$ cat src/rtl/mul_pkg.sv
// Shared encodings and constants for the multi-cycle RV32M multiply sequencer.
package mul_pkg;
  localparam int CALC_STEPS = 4;

  localparam logic [1:0] MUL_OP_MUL    = 2'b00;
  localparam logic [1:0] MUL_OP_MULH   = 2'b01;
  localparam logic [1:0] MUL_OP_MULHSU = 2'b10;
  localparam logic [1:0] MUL_OP_MULHU  = 2'b11;

  typedef enum logic [1:0] {IDLE, CALC, DONE} state_t;

  function automatic logic op_a_signed(input logic [1:0] op);
    return (op == MUL_OP_MULH) || (op == MUL_OP_MULHSU);
  endfunction

  function automatic logic op_b_signed(input logic [1:0] op);
    return op == MUL_OP_MULH;
  endfunction
endpackage

$ cat src/rtl/mul_seq_ctrl_if.sv
// Request/response handshake bundle between EX, writeback and the multiply sequencer.
interface mul_seq_ctrl_if #(
  parameter int XLEN  = 32,
  parameter int TAG_W = 5
);
  logic             req_valid;
  logic             req_ready;
  logic [1:0]       req_op;
  logic [XLEN-1:0]  req_a;
  logic [XLEN-1:0]  req_b;
  logic [TAG_W-1:0] req_tag;
  logic             flush;
  logic             resp_valid;
  logic             resp_ready;
  logic [XLEN-1:0]  resp_data;
  logic [TAG_W-1:0] resp_tag;
  logic             busy;

  modport master (
    output req_valid, req_op, req_a, req_b, req_tag, flush, resp_ready,
    input  req_ready, resp_valid, resp_data, resp_tag, busy
  );

  modport slave (
    input  req_valid, req_op, req_a, req_b, req_tag, flush, resp_ready,
    output req_ready, resp_valid, resp_data, resp_tag, busy
  );
endinterface

$ cat src/rtl/mul16_u.sv
// Unsigned 16x16 -> 32 combinational multiplier, shared across all CALC steps.
module mul16_u (
  input  logic [15:0] a,
  input  logic [15:0] b,
  output logic [31:0] p
);
  assign p = 32'(a) * 32'(b);
endmodule

$ cat src/rtl/mul_seq_ctrl.sv
// Four-cycle RV32M multiply sequencer: sign-magnitude operands, one 16x16 partial product per cycle.
// Optional MUL_ZERO_BYPASS_EN: a zero operand magnitude finishes after a single CALC cycle.
module mul_seq_ctrl
  import mul_pkg::*;
#(
  parameter int XLEN  = 32,
  parameter int TAG_W = 5
) (
  input logic           clk,
  input logic           rst_n,
  mul_seq_ctrl_if.slave bus
);
  localparam int HALF = XLEN / 2;
  localparam int CW   = $clog2(CALC_STEPS);
  localparam logic [CW-1:0] LAST = CW'(CALC_STEPS - 1);

  state_t            state_q, state_d;
  logic [CW-1:0]     cnt_q;
  logic [2*XLEN-1:0] acc_q, acc_sum, pp_ext;
  logic [XLEN-1:0]   a_mag_q, b_mag_q, a_mag, b_mag, pp;
  logic [HALF-1:0]   x, y;
  logic [1:0]        op_q;
  logic [TAG_W-1:0]  tag_q;
  logic              neg_q, a_neg, b_neg, accept, last_step;
`ifdef MUL_ZERO_BYPASS_EN
  logic              zero_q;
`endif

  assign accept = (state_q == IDLE) && bus.req_valid && !bus.flush;
  assign a_neg  = op_a_signed(bus.req_op) & bus.req_a[XLEN-1];
  assign b_neg  = op_b_signed(bus.req_op) & bus.req_b[XLEN-1];
  assign a_mag  = a_neg ? -bus.req_a : bus.req_a;
  assign b_mag  = b_neg ? -bus.req_b : bus.req_b;

  // cnt bit1 picks the high half of a, bit0 the high half of b
  assign x = cnt_q[1] ? a_mag_q[XLEN-1:HALF] : a_mag_q[HALF-1:0];
  assign y = cnt_q[0] ? b_mag_q[XLEN-1:HALF] : b_mag_q[HALF-1:0];

  mul16_u u_mul (.a(x), .b(y), .p(pp));

  always_comb begin
    pp_ext = {{HALF{1'b0}}, pp, {HALF{1'b0}}};
    if (cnt_q == '0)  pp_ext = {{XLEN{1'b0}}, pp};
    if (cnt_q == LAST) pp_ext = {pp, {XLEN{1'b0}}};
  end

  assign acc_sum = acc_q + pp_ext;
`ifdef MUL_ZERO_BYPASS_EN
  assign last_step = (cnt_q == LAST) || zero_q;
`else
  assign last_step = (cnt_q == LAST);
`endif

  always_ff @(posedge clk or negedge rst_n) begin
    if (!rst_n) state_q <= IDLE;
    else        state_q <= state_d;
  end

  always_comb begin
    state_d = state_q;
    case (state_q)
      IDLE:    if (accept) state_d = CALC;
      CALC:    if (bus.flush) state_d = IDLE;
               else if (last_step) state_d = DONE;
      DONE:    if (bus.flush || bus.resp_ready) state_d = IDLE;
      default: state_d = IDLE;
    endcase
  end

  always_comb begin
    bus.req_ready  = (state_q == IDLE);
    bus.resp_valid = (state_q == DONE);
    bus.busy       = (state_q != IDLE);
    bus.resp_data  = '0;
    bus.resp_tag   = '0;
    if (state_q == DONE) begin
      bus.resp_data = (op_q == MUL_OP_MUL) ? acc_q[XLEN-1:0] : acc_q[2*XLEN-1:XLEN];
      bus.resp_tag  = tag_q;
    end
  end

  always_ff @(posedge clk or negedge rst_n) begin
    if (!rst_n) begin
      cnt_q   <= '0;
      acc_q   <= '0;
      a_mag_q <= '0;
      b_mag_q <= '0;
      neg_q   <= 1'b0;
      op_q    <= MUL_OP_MUL;
      tag_q   <= '0;
`ifdef MUL_ZERO_BYPASS_EN
      zero_q  <= 1'b0;
`endif
    end else if (accept) begin
      cnt_q   <= '0;
      acc_q   <= '0;
      a_mag_q <= a_mag;
      b_mag_q <= b_mag;
      neg_q   <= a_neg ^ b_neg;
      op_q    <= bus.req_op;
      tag_q   <= bus.req_tag;
`ifdef MUL_ZERO_BYPASS_EN
      zero_q  <= (a_mag == '0) || (b_mag == '0);
`endif
    end else if (state_q == CALC && !bus.flush) begin
      cnt_q <= cnt_q + 1'b1;
      // sign is applied once to the full 64-bit sum on the final step
      acc_q <= (last_step && neg_q) ? -acc_sum : acc_sum;
    end
  end
endmodule

$ cat src/flat_wrapper.sv
// flat-port wrapper written by rule: the top's interface ports become plain ports
module mul_seq_ctrl_flat import mul_pkg::*;
#(
  parameter int XLEN  = 32,
  parameter int TAG_W = 5
)
  (clk, rst_n, bus_req_valid, bus_req_op, bus_req_a, bus_req_b, bus_req_tag, bus_flush, bus_resp_ready, bus_req_ready, bus_resp_valid, bus_resp_data, bus_resp_tag, bus_busy);
  mul_seq_ctrl_if #(.XLEN(XLEN), .TAG_W(TAG_W)) bus_i ();
  input logic clk;
  input logic rst_n;
  input wire logic [$bits(bus_i.req_valid)-1:0] bus_req_valid;
  input wire logic [$bits(bus_i.req_op)-1:0] bus_req_op;
  input wire logic [$bits(bus_i.req_a)-1:0] bus_req_a;
  input wire logic [$bits(bus_i.req_b)-1:0] bus_req_b;
  input wire logic [$bits(bus_i.req_tag)-1:0] bus_req_tag;
  input wire logic [$bits(bus_i.flush)-1:0] bus_flush;
  input wire logic [$bits(bus_i.resp_ready)-1:0] bus_resp_ready;
  output wire logic [$bits(bus_i.req_ready)-1:0] bus_req_ready;
  output wire logic [$bits(bus_i.resp_valid)-1:0] bus_resp_valid;
  output wire logic [$bits(bus_i.resp_data)-1:0] bus_resp_data;
  output wire logic [$bits(bus_i.resp_tag)-1:0] bus_resp_tag;
  output wire logic [$bits(bus_i.busy)-1:0] bus_busy;
  assign bus_i.req_valid = bus_req_valid;
  assign bus_i.req_op = bus_req_op;
  assign bus_i.req_a = bus_req_a;
  assign bus_i.req_b = bus_req_b;
  assign bus_i.req_tag = bus_req_tag;
  assign bus_i.flush = bus_flush;
  assign bus_i.resp_ready = bus_resp_ready;
  assign bus_req_ready = bus_i.req_ready;
  assign bus_resp_valid = bus_i.resp_valid;
  assign bus_resp_data = bus_i.resp_data;
  assign bus_resp_tag = bus_i.resp_tag;
  assign bus_busy = bus_i.busy;
  mul_seq_ctrl #(.XLEN(XLEN), .TAG_W(TAG_W)) u_core (.clk(clk), .rst_n(rst_n), .bus(bus_i));
endmodule
$ cat config.mk
export PLATFORM = asap7
export DESIGN_NAME = mul_seq_ctrl_flat
export DESIGN_NICKNAME = d
export VERILOG_FILES = /design/src/rtl/mul_pkg.sv /design/src/rtl/mul_seq_ctrl_if.sv /design/src/rtl/mul16_u.sv /design/src/rtl/mul_seq_ctrl.sv /design/src/flat_wrapper.sv
export SDC_FILE = /design/constraint.sdc
export NUM_CORES = 1
export LEC_CHECK = 0
export BUFFER_PORTS_ARGS = -buffer_cell BUFx2_ASAP7_75t_R
export CORE_UTILIZATION = 55
export CORNER = BC
export CTS_CLUSTER_SIZE = 16
export DETAILED_ROUTE_END_ITERATION = 6
export PLACE_DENSITY = 0.78
export SLEW_MARGIN = 30
export SYNTH_ARGS = -nofsm -noshare
export SYNTH_HDL_FRONTEND = slang
export SYNTH_HIERARCHICAL = 1
export SYNTH_MINIMUM_KEEP_SIZE = 0
export SYNTH_SLANG_ARGS = --single-unit
export TNS_END_PERCENT = 1
$ cat constraint.sdc
# times in ps, capacitances in fF
create_clock -name clk -period 2950 [get_ports clk]
set_input_delay 147.5 -clock clk [delete_from_list [all_inputs] [get_ports clk]]
set_output_delay 147.5 -clock clk [all_outputs]
set_load 3 [all_outputs]
Word-level counts from Yosys, hierarchy flattened
Cells that the tools add are included.
- input port bits: 76
- memory bits (read-only): 0
- flip-flop bits (word level): 140
- bits in writable memories: 0
- word-level logic and storage cells: 57
- output and inout bits: 40
- bits in latches: 0
- memories kept: 0
- mux-type cells: 19
- shift-type cells: 0
- multipliers: 1
- equal/unequal tests: 8
- $add $sub $neg: 5
- $lt $le $gt $ge: 0
- div/mod/pow operators: 0
- bitwise operators: 3
- reduce and logical (&&, ||, !) cells: 13
- operators by type and width (operator ; count):
    two-way mux 64 bit ; 4
    two-way mux 32 bit ; 4
    adder 64 bit ; 1
    negator 32 bit ; 2
    negator 64 bit ; 1
    two-way mux 48 bit ; 1
    multiplier 16 x 16 -> 32 bit ; 1
    two-way mux 16 bit ; 2
    two-way mux 2 bit ; 6
    == test 2 bit (second input constant) ; 3
    zero test 2 bit ; 3
    one-hot mux 2 bit (3 select lines) ; 1
    two-way mux 5 bit ; 1
    == test 2 x 1 -> 1 bit (second input constant) ; 2
    logical AND 1 bit ; 4
    != test 2 x 1 -> 1 bit (second input constant) ; 2
    nonzero test 2 bit ; 2
    != test 3 x 2 -> 1 bit (second input constant) ; 1
    AND reduction 3 bit ; 1
    adder 2 x 1 -> 2 bit (second input constant) ; 1
    AND 1 bit ; 2
    logical OR 1 bit ; 2
    zero test 1 bit ; 1
    XOR 1 bit ; 1

Depth between registers and ports, before layout
Gate-level depths: netlist of run 1.
- word-level depth: 9
- depth in mapped cells: 48
- depth with buffers taken out: 37

By module
The synthesis of run 1 kept the hierarchy.
- modules (own cells, without submodules) (module ; cells each ; times used ; seq. area each (µm²) ; area an instance (µm²)):
    mul_seq_ctrl ; 2380 ; 1 ; 53.071 ; 291.454
    mul16_u ; 1186 ; 1 ; 0.000 ; 125.009

Least setup slack after synthesis of run 1
OpenSTA, ideal clock, no wires.
- path kind: register to register
- from: register u_core.cnt_q[1]
- to: register u_core.acc_q[58]
- slack: 1796.8 ps
- path buffers: 9
- clock period less this slack: 1153.2 ps
- cell stages (with the launch flop): 46
- data required time: 2944.3 ps
- arrival time: 1147.4 ps
- library setup time: 5.7 ps
- cells stage by stage: DFFASRHQNx1 > BUFx3 > BUFx2 > BUFx2 > BUFx2 > BUFx2 > BUFx2 > AND2x2 > AOI21x1 > BUFx2 > AND2x2 > FAx1 > INVx1 > FAx1 > INVx1 > FAx1 > INVx1 > FAx1 > (+10 left out) > AO21x1 > XOR2x2 > BUFx2 > AND4x1 > AOI21x1 > AO22x1 > AOI211x1 > AND5x1 > AND3x1 > AO221x1 > XNOR2x2 > OR4x1 > OR5x1 > BUFx3 > OR4x1 > OR3x1 > AO211x2 > AO32x1
- longest elaborated chain between the ends: 9
- elaborated cells on any way between the ends: 12
- classes of those cells: add/sub (2); mul (1); eq/ne (1); mux (6); reduce/logical (2)
- ends and longest elaborated chain (what ; line ; source):
    start: declaration ; mul_seq_ctrl.sv:18 ; logic [CW-1:0] cnt_q;
    start signal: assignment ; mul_seq_ctrl.sv:106 ; cnt_q <= cnt_q + 1'b1;
    two-way mux 16 bit (*) ; mul_seq_ctrl.sv:36 ; assign x = cnt_q[1] ? a_mag_q[XLEN-1:HALF] : a_mag_q[HALF-1:0];
    via u_core.x[9] ; mul_seq_ctrl.sv:21 ; logic [HALF-1:0] x, y;
    multiplier 16 x 16 -> 32 bit (*) ; mul16_u.sv:7 ; assign p = 32'(a) * 32'(b);
    via u_core.pp[28] ; mul_seq_ctrl.sv:20 ; logic [XLEN-1:0] a_mag_q, b_mag_q, a_mag, b_mag, pp;
    two-way mux 48 bit (*) ; mul_seq_ctrl.sv:43 ; if (cnt_q == '0) pp_ext = {{XLEN{1'b0}}, pp};
    two-way mux 64 bit (*) ; mul_seq_ctrl.sv:44 ; if (cnt_q == LAST) pp_ext = {pp, {XLEN{1'b0}}};
    adder 64 bit (*) ; mul_seq_ctrl.sv:47 ; assign acc_sum = acc_q + pp_ext;
    negator 64 bit ; mul_seq_ctrl.sv:108 ; acc_q <= (last_step && neg_q) ? -acc_sum : acc_sum;
    two-way mux 64 bit (*) ; mul_seq_ctrl.sv:108 ;
    two-way mux 64 bit (*) ; mul_seq_ctrl.sv:105 ; end else if (state_q == CALC && !bus.flush) begin
    two-way mux 64 bit (*) ; mul_seq_ctrl.sv:94 ; end else if (accept) begin
    end signal: assignment ; mul_seq_ctrl.sv:108 ;
    end: declaration ; mul_seq_ctrl.sv:19 ; logic [2*XLEN-1:0] acc_q, acc_sum, pp_ext;
The timed path passes the listed nets; every way through them passes the cells marked *. The select of a mux whose other input is x is not followed.
A chain may end at the register's enable or synchronous reset.

Worst setup path in the final report of run 1
- from: register u_core.cnt_q[0]
- to: register u_core.acc_q[60]
- longest elaborated chain between the ends: 9
- elaborated cells on any way between the ends: 12
- classes of those cells: add/sub (2); mul (1); eq/ne (1); mux (6); reduce/logical (2)
- ends and longest elaborated chain (what ; line ; source):
    two-way mux 16 bit (*) ; mul_seq_ctrl.sv:37 ; assign y = cnt_q[0] ? b_mag_q[XLEN-1:HALF] : b_mag_q[HALF-1:0];
    via u_core.y[2] ; mul_seq_ctrl.sv:21 ;
    multiplier 16 x 16 -> 32 bit (*) ; mul16_u.sv:7 ;
    via u_core.pp[26] ; mul_seq_ctrl.sv:20 ;
    two-way mux 48 bit ; mul_seq_ctrl.sv:43 ;
    two-way mux 64 bit (*) ; mul_seq_ctrl.sv:44 ;
    adder 64 bit (*) ; mul_seq_ctrl.sv:47 ;
    negator 64 bit ; mul_seq_ctrl.sv:108 ;
    two-way mux 64 bit (*) ; mul_seq_ctrl.sv:108 ;
    two-way mux 64 bit (*) ; mul_seq_ctrl.sv:105 ;
    two-way mux 64 bit (*) ; mul_seq_ctrl.sv:94 ;
Marks and branches as above.

==> metrics.txt, run 1 <==
RSZ-0062 raised after global routing=no; Clock Latency Late Sink=87 ps; via count=33,607; Synth-to-Final Area Change=4.06%; worst slew pin tran=182 ps; Seq/Total Area, Yosys=0.127; core area=750 um^2; CTS tree=built; Hold Path End=u_core/b_mag_q[1]$_DFFE_PN0P_; worst r2r src=u_core/cnt_q[0]$_DFFE_PN0P_; Reg area=53.1 um^2; final WL=11,000 um; multi-input logic area=330 um^2; share of post-route cells with drive strength above 1=0.392; RD Place Congestion=0.719; CP max-delay cell=DFFASRHQNx1; die area=871 um^2; Syn Inst Count=3,566; Avg WL per Cell=2.79 um; CTS sink cnt=140; # port buffers=115; # setup viols final=0; worst r2r path cells=36; crit path time final=1225 ps; asr flop ratio synth=1.00; Netlist Area Pre-Place=416 um^2; CP Max Fanout=25; most common cell after layout, fill and taps aside=AND2x2; root buf cell=BUFx8; max-slew violation count=0; maximum root-to-sink buffer count=2; r2r endpoint=u_core/acc_q[60]$_DFFE_PN0P_; type of the most critical hold path=reg -> reg; Crit Path Category=reg -> reg; Post-synth top flop=DFFASRHQNx1; # fillers=4,019; reg2reg setup slack=1725 ps; Synth cell types=51; ANT nets after route=0; most frequent CP cell=FAx1; number of global-route vias before repair=29,262; slew margin rel.=0.433; CTS Hold Bufs=0; nets=3,920; status=completed; n_diodes=0; Hold Startpoint=u_core/b_mag_q[1]$_DFFE_PN0P_; post_cts resized=0; Mapped Avg Cell Area=0.117 um^2; drt first pass iters=4; Max Clock Freq=816 MHz; crit start category=flip-flop; Critical Path AT=1267 ps; CP peak stage delay=81 ps; commonest non-fill, non-tap cells in the layout=AND2x2 (460), INVx1 (421), NAND2x1 (250); HPWL after DPL=8800 um; Initial Utilization=0.556; design area=433 um^2; Data required, critical path=2992 ps; first-pass GRT wire length=16,300 um; Seq cells post-synth=140; Hold Path Cell Cnt=1; Avg Vias per Cell=8.57; yosys warns=34; Post-CTS Setup Bufs=0; Top Ports=116; Clock transition at path regs=12 ps; Setup TNS=0 ps; Max-Cap Viols=0; DR iter-0 viols=994; DRC viols=0; fin crit share=0.415; H-tree depth reported by CTS=4; clk_skew=38.1 ps; WHS=39.8 ps; GRT Total Usage=0.150; Die Y-Extent=29.5 um; Die Width=29.5 um; Site Rows=101; CP endpoint kind=flip-flop; GR Overflow Total=0; Final Hold Viols=0; Placed Area=424 um^2; CTS buffer count=17; largest net degree at the start of global routing=104
==> cells in the mapped netlist (71+ instances only) <==
master	number	area, um^2
AND2x2	460	40.2
AND3x1	105	9.19
AO21x1	163	14.3
AO22x1	91	11.9
AOI21x1	71	8.28
BUFx2	179	13.0
DFFASRHQNx1	140	53.1
FAx1	188	38.4
INVx1	421	18.4
MAJx2	71	9.32
NAND2x1	251	22.0
NOR2x1	110	9.62
OA211x2	88	10.3
OA21x2	183	18.7
OAI21x1	90	10.5
OR2x2	92	8.05
OR3x1	109	9.54
XNOR2x2	208	33.4
XOR2x2	110	17.6
==> worst max path at each step <==
| stage | start | cells after the start | to | slack [ps] |
|---|---|---|---|---|
| final | u_core/cnt_q[0]$_DFFE_PN0P_ | 36 | u_core/acc_q[60]$_DFFE_PN0P_ | 1725 |
| after CTS | u_core/cnt_q[0]$_DFFE_PN0P_ | 36 | u_core/acc_q[60]$_DFFE_PN0P_ | 1738 |
| after global placement | u_core/cnt_q[0]$_DFFE_PN0P_ | 36 | u_core/acc_q[58]$_DFFE_PN0P_ | 1786 |
| after global routing | u_core/cnt_q[0]$_DFFE_PN0P_ | 36 | u_core/acc_q[60]$_DFFE_PN0P_ | 1687 |
| after floorplan | u_core/cnt_q[1]$_DFFE_PN0P_ | 45 | u_core/acc_q[58]$_DFFE_PN0P_ | 1797 |
| after detailed placement | u_core/cnt_q[0]$_DFFE_PN0P_ | 36 | u_core/acc_q[63]$_DFFE_PN0P_ | 1771 |
==> critical path, delay by kind of cell, from the launching register on <==
family	cells	cell delay (ps)
AOI/OAI and AO/OA	12	359
and+or+nand+nor	9	263
adders and majority gates	6	219
buffers and inverters	6	139
xor gates and xnor gates	3	99
DFF	1	81
==> metrics by stage <==
stage               worst slack (ps)   util  cells
detailed placement              1771  0.566   3885
finish                          1725  0.578   3921
global route                    1687  0.578   3921
global placement                1786  0.566   3883
CTS                             1738  0.576   3916
floorplan                       1797      -   3705
==> layout make-up <==
class	count	area share
flip-flops and latches	140	0.122
well taps	253	0.0170
clock buffers	18	0.0128
repair buffers	133	0.0260
inverters	423	0.0428
tie cells	140	0.0141
multi-input cells	2801	0.760
clock inverters	13	0.00441
==> flip-flops by register name (all words and copies together), names as in the netlist <==
register and flops:
u_core/a_mag_q 32, u_core/acc_q 64, u_core/b_mag_q 32, u_core/cnt_q 2
u_core/neg_q 1, u_core/op_q 2, u_core/state_q 2, u_core/tag_q 5
==> kinds of logic after synthesis <==
kind of cell | count (synthesis) | share of synthesized area
flip-flops | 140 | 0.127
XOR/XNOR | 332 | 0.128
other | 1 | 0.000105
buffers and inverters | 624 | 0.0814
AND/OR/NAND/NOR | 1312 | 0.290
adder cells (fa/ha/maj) | 259 | 0.115
AO/OA/AOI/OAI | 898 | 0.258
==> routing by layer <==
metal | vias to the layer above | GRT usage | wire (um)
M1 | 11761 | - | -
M2 | 18520 | 0.334 | 3440
M3 | 2996 | 0.305 | 5360
M4 | 304 | 0.0611 | 1800
M5 | 22 | 0.0302 | 331
M6 | 4 | 0.0000710 | 12
M7 | - | 0.000772 | 9
Power of run 1 is left out: the tool's default activity adds up to more than one toggle a clock period on the data nets, which glitch-free logic cannot reach.
==> run 2, diff against run 1 <==
==> constraint.sdc (replaced) <==
# times in ps, capacitances in fF
create_clock -name clk -period 1130 [get_ports clk]
set_input_delay 56.5 -clock clk [delete_from_list [all_inputs] [get_ports clk]]
set_output_delay 56.5 -clock clk [all_outputs]
set_load 3 [all_outputs]
==> run 2 against run 1 <==
Effect of this change: wire length is 1.1% higher; fmax is 10% higher; worst hold slack worse by 30 ps; global-route usage is 0.12 points higher; non-clock buffer count is 94 higher; flip-flop and latch count stayed put; via count is 1.2% higher; final cell count is 2.4% higher.
==> metrics.txt, run 2 (synthesis results as in run 1) <==
CP max-delay cell=FAx1; post-route setup slack=19.9 ps (-1705 ps); crit start category=flip-flop; HPWL after DPL=8910 um (+1.2%); final WL=11,100 um (+1.1%); clk_skew=21.5 ps (-16.6 ps); first-pass GRT wire length=16,500 um (+1.0%); DRC viols=0 (unchanged); ANT nets after route=0 (unchanged); Die Y-Extent=29.5 um (unchanged); dpl ws=35.3 ps (-1736 ps); Max Clock Freq=901 MHz (+10%); commonest non-fill, non-tap cells in the layout=AND2x2 (460), INVx1 (421), NAND2x1 (250); # port buffers=115 (unchanged); Initial Utilization=0.556 (unchanged); RSZ-0062 raised after global routing=no; final design utilization=0.589 (+0.0104); Synth-to-Final Area Change=5.94%; Clock transition at path regs=11 ps (about the same); Setup TNS=0 ps (unchanged); crit path time final=1110 ps (-115 ps); maximum root-to-sink buffer count=2 (unchanged); largest net degree at the start of global routing=103 (-0.96%); n_diodes=0 (unchanged); RD Place Congestion=0.667 (-7.2%); drt first pass iters=4 (unchanged); Data required, critical path=1171 ps (-1821 ps); CP endpoint kind=flip-flop; GR Overflow Total=0 (unchanged); nets=4,014 (+2.4%); Reg with most FFs=u_core/acc_q; CTS tree=built; Max-Cap Viols=0 (unchanged); Top Ports=116 (unchanged); DR iter-0 viols=1,024 (+3.0%); via count=34,004 (+1.2%); max-slew violation count=0 (unchanged); core area=750 um^2 (unchanged); CTS sink cnt=140 (unchanged); Largest register FFs=64 (unchanged); CTS buffer count=17 (unchanged); H-tree depth reported by CTS=4 (unchanged); GRT Total Usage=0.151 (+0.00123); status=completed; Site Rows=101 (unchanged); CP peak stage delay=57 ps (-24 ps); Final Hold Viols=0 (unchanged); root buf cell=BUFx8; number of global-route vias before repair=29,456 (+0.66%); Die Width=29.5 um (unchanged); Crit Path Category=reg -> reg; fin crit share=0.982 (+0.567); Avg WL per Cell=2.76 um (-1.3%); CP Max Fanout=22 (-12%); most frequent CP cell=FAx1; Critical Path AT=1151 ps (-116 ps); type of the most critical hold path=in -> async; die area=871 um^2 (unchanged); # fillers=3,973 (-1.1%); most common cell after layout, fill and taps aside=AND2x2; Clock Latency Late Sink=75 ps (-12 ps); worst slew pin tran=267 ps (+85.7 ps); Avg Vias per Cell=8.47 (-1.2%); share of post-route cells with drive strength above 1=0.408 (+0.0162); Largest regs=u_core/acc_q: 64 flops, u_core/a_mag_q: 32 flops, u_core/b_mag_q: 32 flops; slew margin rel.=0.165 (-0.268); # setup viols final=0 (unchanged)
[run 2: cell count changes in the layout (fill, tap and decap cells not counted), moves of 2 or more]
| cell | change |
|---|---|
| BUFx3 | +49 |
| BUFx2 | +40 |
| BUFx6f | +8 |
| BUFx16f | -3 |
| INVx3 | -3 |
| INVx5 | +2 |
[run 2: final timing paths]
| kind | startpoint | to | slack (ps) | cells past startpoint |
|---|---|---|---|---|
| setup / recovery | u_core/cnt_q[1]$_DFFE_PN0P_ | u_core/acc_q[57]$_DFFE_PN0P_ | 20 | 35 |
| hold / removal | rst_n | u_core/acc_q[24]$_DFFE_PN0P_ | 10 | 1 |
| setup reg to reg | u_core/cnt_q[1]$_DFFE_PN0P_ | u_core/acc_q[57]$_DFFE_PN0P_ | 20 | 35 |
| hold reg to reg | u_core/b_mag_q[1]$_DFFE_PN0P_ | u_core/b_mag_q[1]$_DFFE_PN0P_ | 40 | 1 |
| max in group asynchronous | rst_n | u_core/a_mag_q[19]$_DFFE_PN0P_ | 990 | 2 |
| min in group clk | bus_flush | u_core/state_q[1]$_DFFE_PN0P_ | 15 | 2 |
[run 2: final cells by class]
type / count / area (um^2) / area share
clock buffer: 18 / 5.48 / 0.0124
clock inverter: 14 / 2.33 / 0.00529
inverter: 423 / 18.5 / 0.0420
multi-input combinational: 2801 / 330 / 0.747
sequential: 140 / 53.1 / 0.120
tap: 253 / 7.38 / 0.0167
tie: 140 / 6.12 / 0.0139
timing repair buffer: 227 / 18.7 / 0.0423
[run 2: critical path, delay by kind of cell, from the launching register on]
family,cells,cell delay [ps]
and+or+nand+nor,12,340
adders and majority gates,6,230
AOI/OAI and AO/OA,9,218
xor gates and xnor gates,5,150
buffers and inverters,3,77
DFF,1,46
[run 2: metal layers]
| metal | up-vias | part of all wire | global-route usage | wire length, um |
|---|---|---|---|---|
| M5 | 10 | 0.037 | 0.0366 | 412 |
| M4 | 312 | 0.16 | 0.0587 | 1780 |
| M7 | - | 0 | 0 | 0 |
| M6 | 0 | 0.00081 | 0 | 9 |
| M2 | 18666 | 0.32 | 0.341 | 3500 |
| M1 | 11949 | - | - | - |
| M3 | 3067 | 0.48 | 0.303 | 5360 |
[run 2: repair_timing]
item,CTS,global route
endpoints found under the hold margin,28,0
resized for setup,0,1
setup buffers,0,48
setup endpoints to repair,0,20
hold buffers,40,0
[run 2: metrics by stage]
stage	area [um^2]	instances	hold slack, ps
5_1_grt	441	4016	9.27
2_1_floorplan	423	3705	36.8
3_3_place_gp	425	3893	39.4
6_report	441	4016	10.0
3_5_place_dp	425	3895	39.3
4_1_cts	436	3967	0.0624
Power of run 2 is left out for the same reason.
==> run 3, diff against run 2 <==
--- a/config.mk
+++ b/config.mk
@@ -8,6 +8,7 @@
 export BUFFER_PORTS_ARGS = -buffer_cell BUFx2_ASAP7_75t_R
 export CORE_UTILIZATION = 55
 export CORNER = BC
+export CTS_BUF_LIST = BUFx4_ASAP7_75t_R
 export CTS_CLUSTER_SIZE = 16
 export DETAILED_ROUTE_END_ITERATION = 6
 export PLACE_DENSITY = 0.78
==> run 3 against run 2 <==
Effect of this change: count of clock-buffer cells in the layout down 1; fmax is 0.75% higher; die area did not move; critical path type unchanged; critical endpoint is now u_core/acc_q[63]$_DFFE_PN0P_.
==> metrics.txt, run 3 (synthesis results as in run 1) <==
fin crit share=0.975 (-0.00736); DRC viols=0 (unchanged); Clock transition at path regs=23 ps (+12 ps); n_diodes=0 (unchanged); clk_skew=10.1 ps (-11.3 ps); CP Max Fanout=18 (-18%); Max Clock Freq=908 MHz (+0.75%); nets=3,958 (-1.4%); crit path time final=1102 ps (-8.32 ps); max-slew violation count=0 (unchanged); CP peak stage delay=66 ps (+9 ps); most common cell after layout, fill and taps aside=AND2x2; Avg WL per Cell=2.77 um (+0.63%); Setup TNS=0 ps (unchanged); Final Hold Viols=0 (unchanged); CTS sink cnt=140 (unchanged); slew margin rel.=0.245 (+0.0801); CTS tree=built; most frequent CP cell=FAx1; CP endpoint kind=flip-flop; HPWL after DPL=8910 um (unchanged); via count=33,576 (-1.3%); CP max-delay cell=FAx1; first-pass GRT wire length=16,400 um (-0.51%); Clock Latency Late Sink=67 ps (-7 ps); Finished Layout Cells=3,960 (-1.4%); share of post-route cells with drive strength above 1=0.399 (-0.00921); die area=871 um^2 (unchanged); Critical Path AT=1151 ps (about the same); RD Place Congestion=0.667 (unchanged); H-tree depth reported by CTS=4 (unchanged); status=completed; Avg Vias per Cell=8.48 (+0.14%); GR Overflow Total=0 (unchanged); Max-Cap Viols=0 (unchanged); # setup viols final=0 (unchanged); Max Used Layer=M6; CTS buffer count=17 (unchanged); commonest non-fill, non-tap cells in the layout=AND2x2 (460), INVx1 (421), NAND2x1 (250); Data required, critical path=1179 ps (+8 ps); Top Ports=116 (unchanged); ANT nets after route=0 (unchanged); Site Rows=101 (unchanged); Die Y-Extent=29.5 um (unchanged); DR iter-0 viols=1,097 (+7.1%); crit start category=flip-flop; Largest regs=u_core/acc_q: 64 flops, u_core/a_mag_q: 32 flops, u_core/b_mag_q: 32 flops; Reg with most FFs=u_core/acc_q; maximum root-to-sink buffer count=2 (unchanged); core area=750 um^2 (unchanged); type of the most critical hold path=in -> reg; drt first pass iters=4 (unchanged); Initial Utilization=0.556 (unchanged); RSZ-0062 raised after global routing=no; worst slew pin tran=242 ps (-25.6 ps); number of global-route vias before repair=29,260 (-0.67%); Largest register FFs=64 (unchanged); Synth-to-Final Area Change=3.95%; WL M4=1800 um (+0.90%); final WL=11,000 um (-0.78%); largest net degree at the start of global routing=103 (unchanged); # fillers=4,080 (+2.7%); Cells after DPL=3,895 (unchanged); M2 wire length=3470 um (-1.0%); # port buffers=115 (unchanged); M3 Wirelength=5300 um (-1.1%); GRT Total Usage=0.150 (-0.000767); root buf cell=BUFx4; Crit Path Category=reg -> reg; Die Width=29.5 um (unchanged)
-- run 3: changes by cell type in the layout (fill, tap and decap cells not counted) --
cell | before | now
BUFx16f | 17 | 1
BUFx2 | 154 | 120
BUFx3 | 60 | 41
BUFx4 | 0 | 17
BUFx6f | 10 | 7
BUFx8 | 2 | 0
INVx2 | 2 | 3
OR4x1 | 51 | 52
OR4x2 | 1 | 0
-- run 3: cell type report --
class	count	area (um^2)	share of cell area
clock buffer	17	1.74	0.00401
clock inverter	15	2.39	0.00552
inverter	423	18.5	0.0428
multi-input combinational	2801	330	0.761
sequential	140	53.1	0.123
tap	253	7.38	0.0170
tie	140	6.12	0.0141
timing repair buffer	171	14.1	0.0325
-- run 3: stage by stage --
step           hold WS (ps)  worst slack, ps   util  instance area, um^2
2_1_floorplan          36.8            0.752      -                  423
3_3_place_gp           39.4             40.6  0.567                  425
3_5_place_dp           39.3             35.3  0.568                  425
4_1_cts               0.302             26.1  0.574                  430
5_1_grt            0.000125             2.55  0.578                  433
6_report               6.01             28.2  0.578                  433
-- run 3: final timing paths --
| check | cells after the start | start | endpoint | slack [ps] |
|---|---|---|---|---|
| setup / recovery | 37 | u_core/cnt_q[0]$_DFFE_PN0P_ | u_core/acc_q[63]$_DFFE_PN0P_ | 28 |
| hold reg to reg | 1 | u_core/b_mag_q[1]$_DFFE_PN0P_ | u_core/b_mag_q[1]$_DFFE_PN0P_ | 39 |
| max in group asynchronous | 2 | rst_n | u_core/a_mag_q[19]$_DFFE_PN0P_ | 989 |
| setup reg to reg | 37 | u_core/cnt_q[0]$_DFFE_PN0P_ | u_core/acc_q[63]$_DFFE_PN0P_ | 28 |
| hold / removal | 2 | bus_req_op[1] | u_core/op_q[1]$_DFFE_PN0P_ | 6 |
| min in group asynchronous | 1 | rst_n | u_core/acc_q[24]$_DFFE_PN0P_ | 8 |
-- run 3: repair_timing --
item	CTS	global route
hold buffers	5	1
setup buffers	0	26
hold endpoints to repair	5	1
gates resized for setup	0	0
setup endpoints to repair	0	9
-- run 3: per-layer routing --
metal	track usage	vias to the layer above
M1	-	11838
M4	0.0579	330
M2	0.341	18408
M7	0	-
M5	0.0347	14
M3	0.302	2986
M6	0	0
-- run 3: critical path, delay by kind of cell (launching register included) --
family,cells,cell delay [ps]
xor+xnor,3,104
fa+ha+maj,6,218
flops,1,54
simple gates,12,331
buf+inv,6,97
compound gates,10,266
Power of run 3 is left out for the same reason.
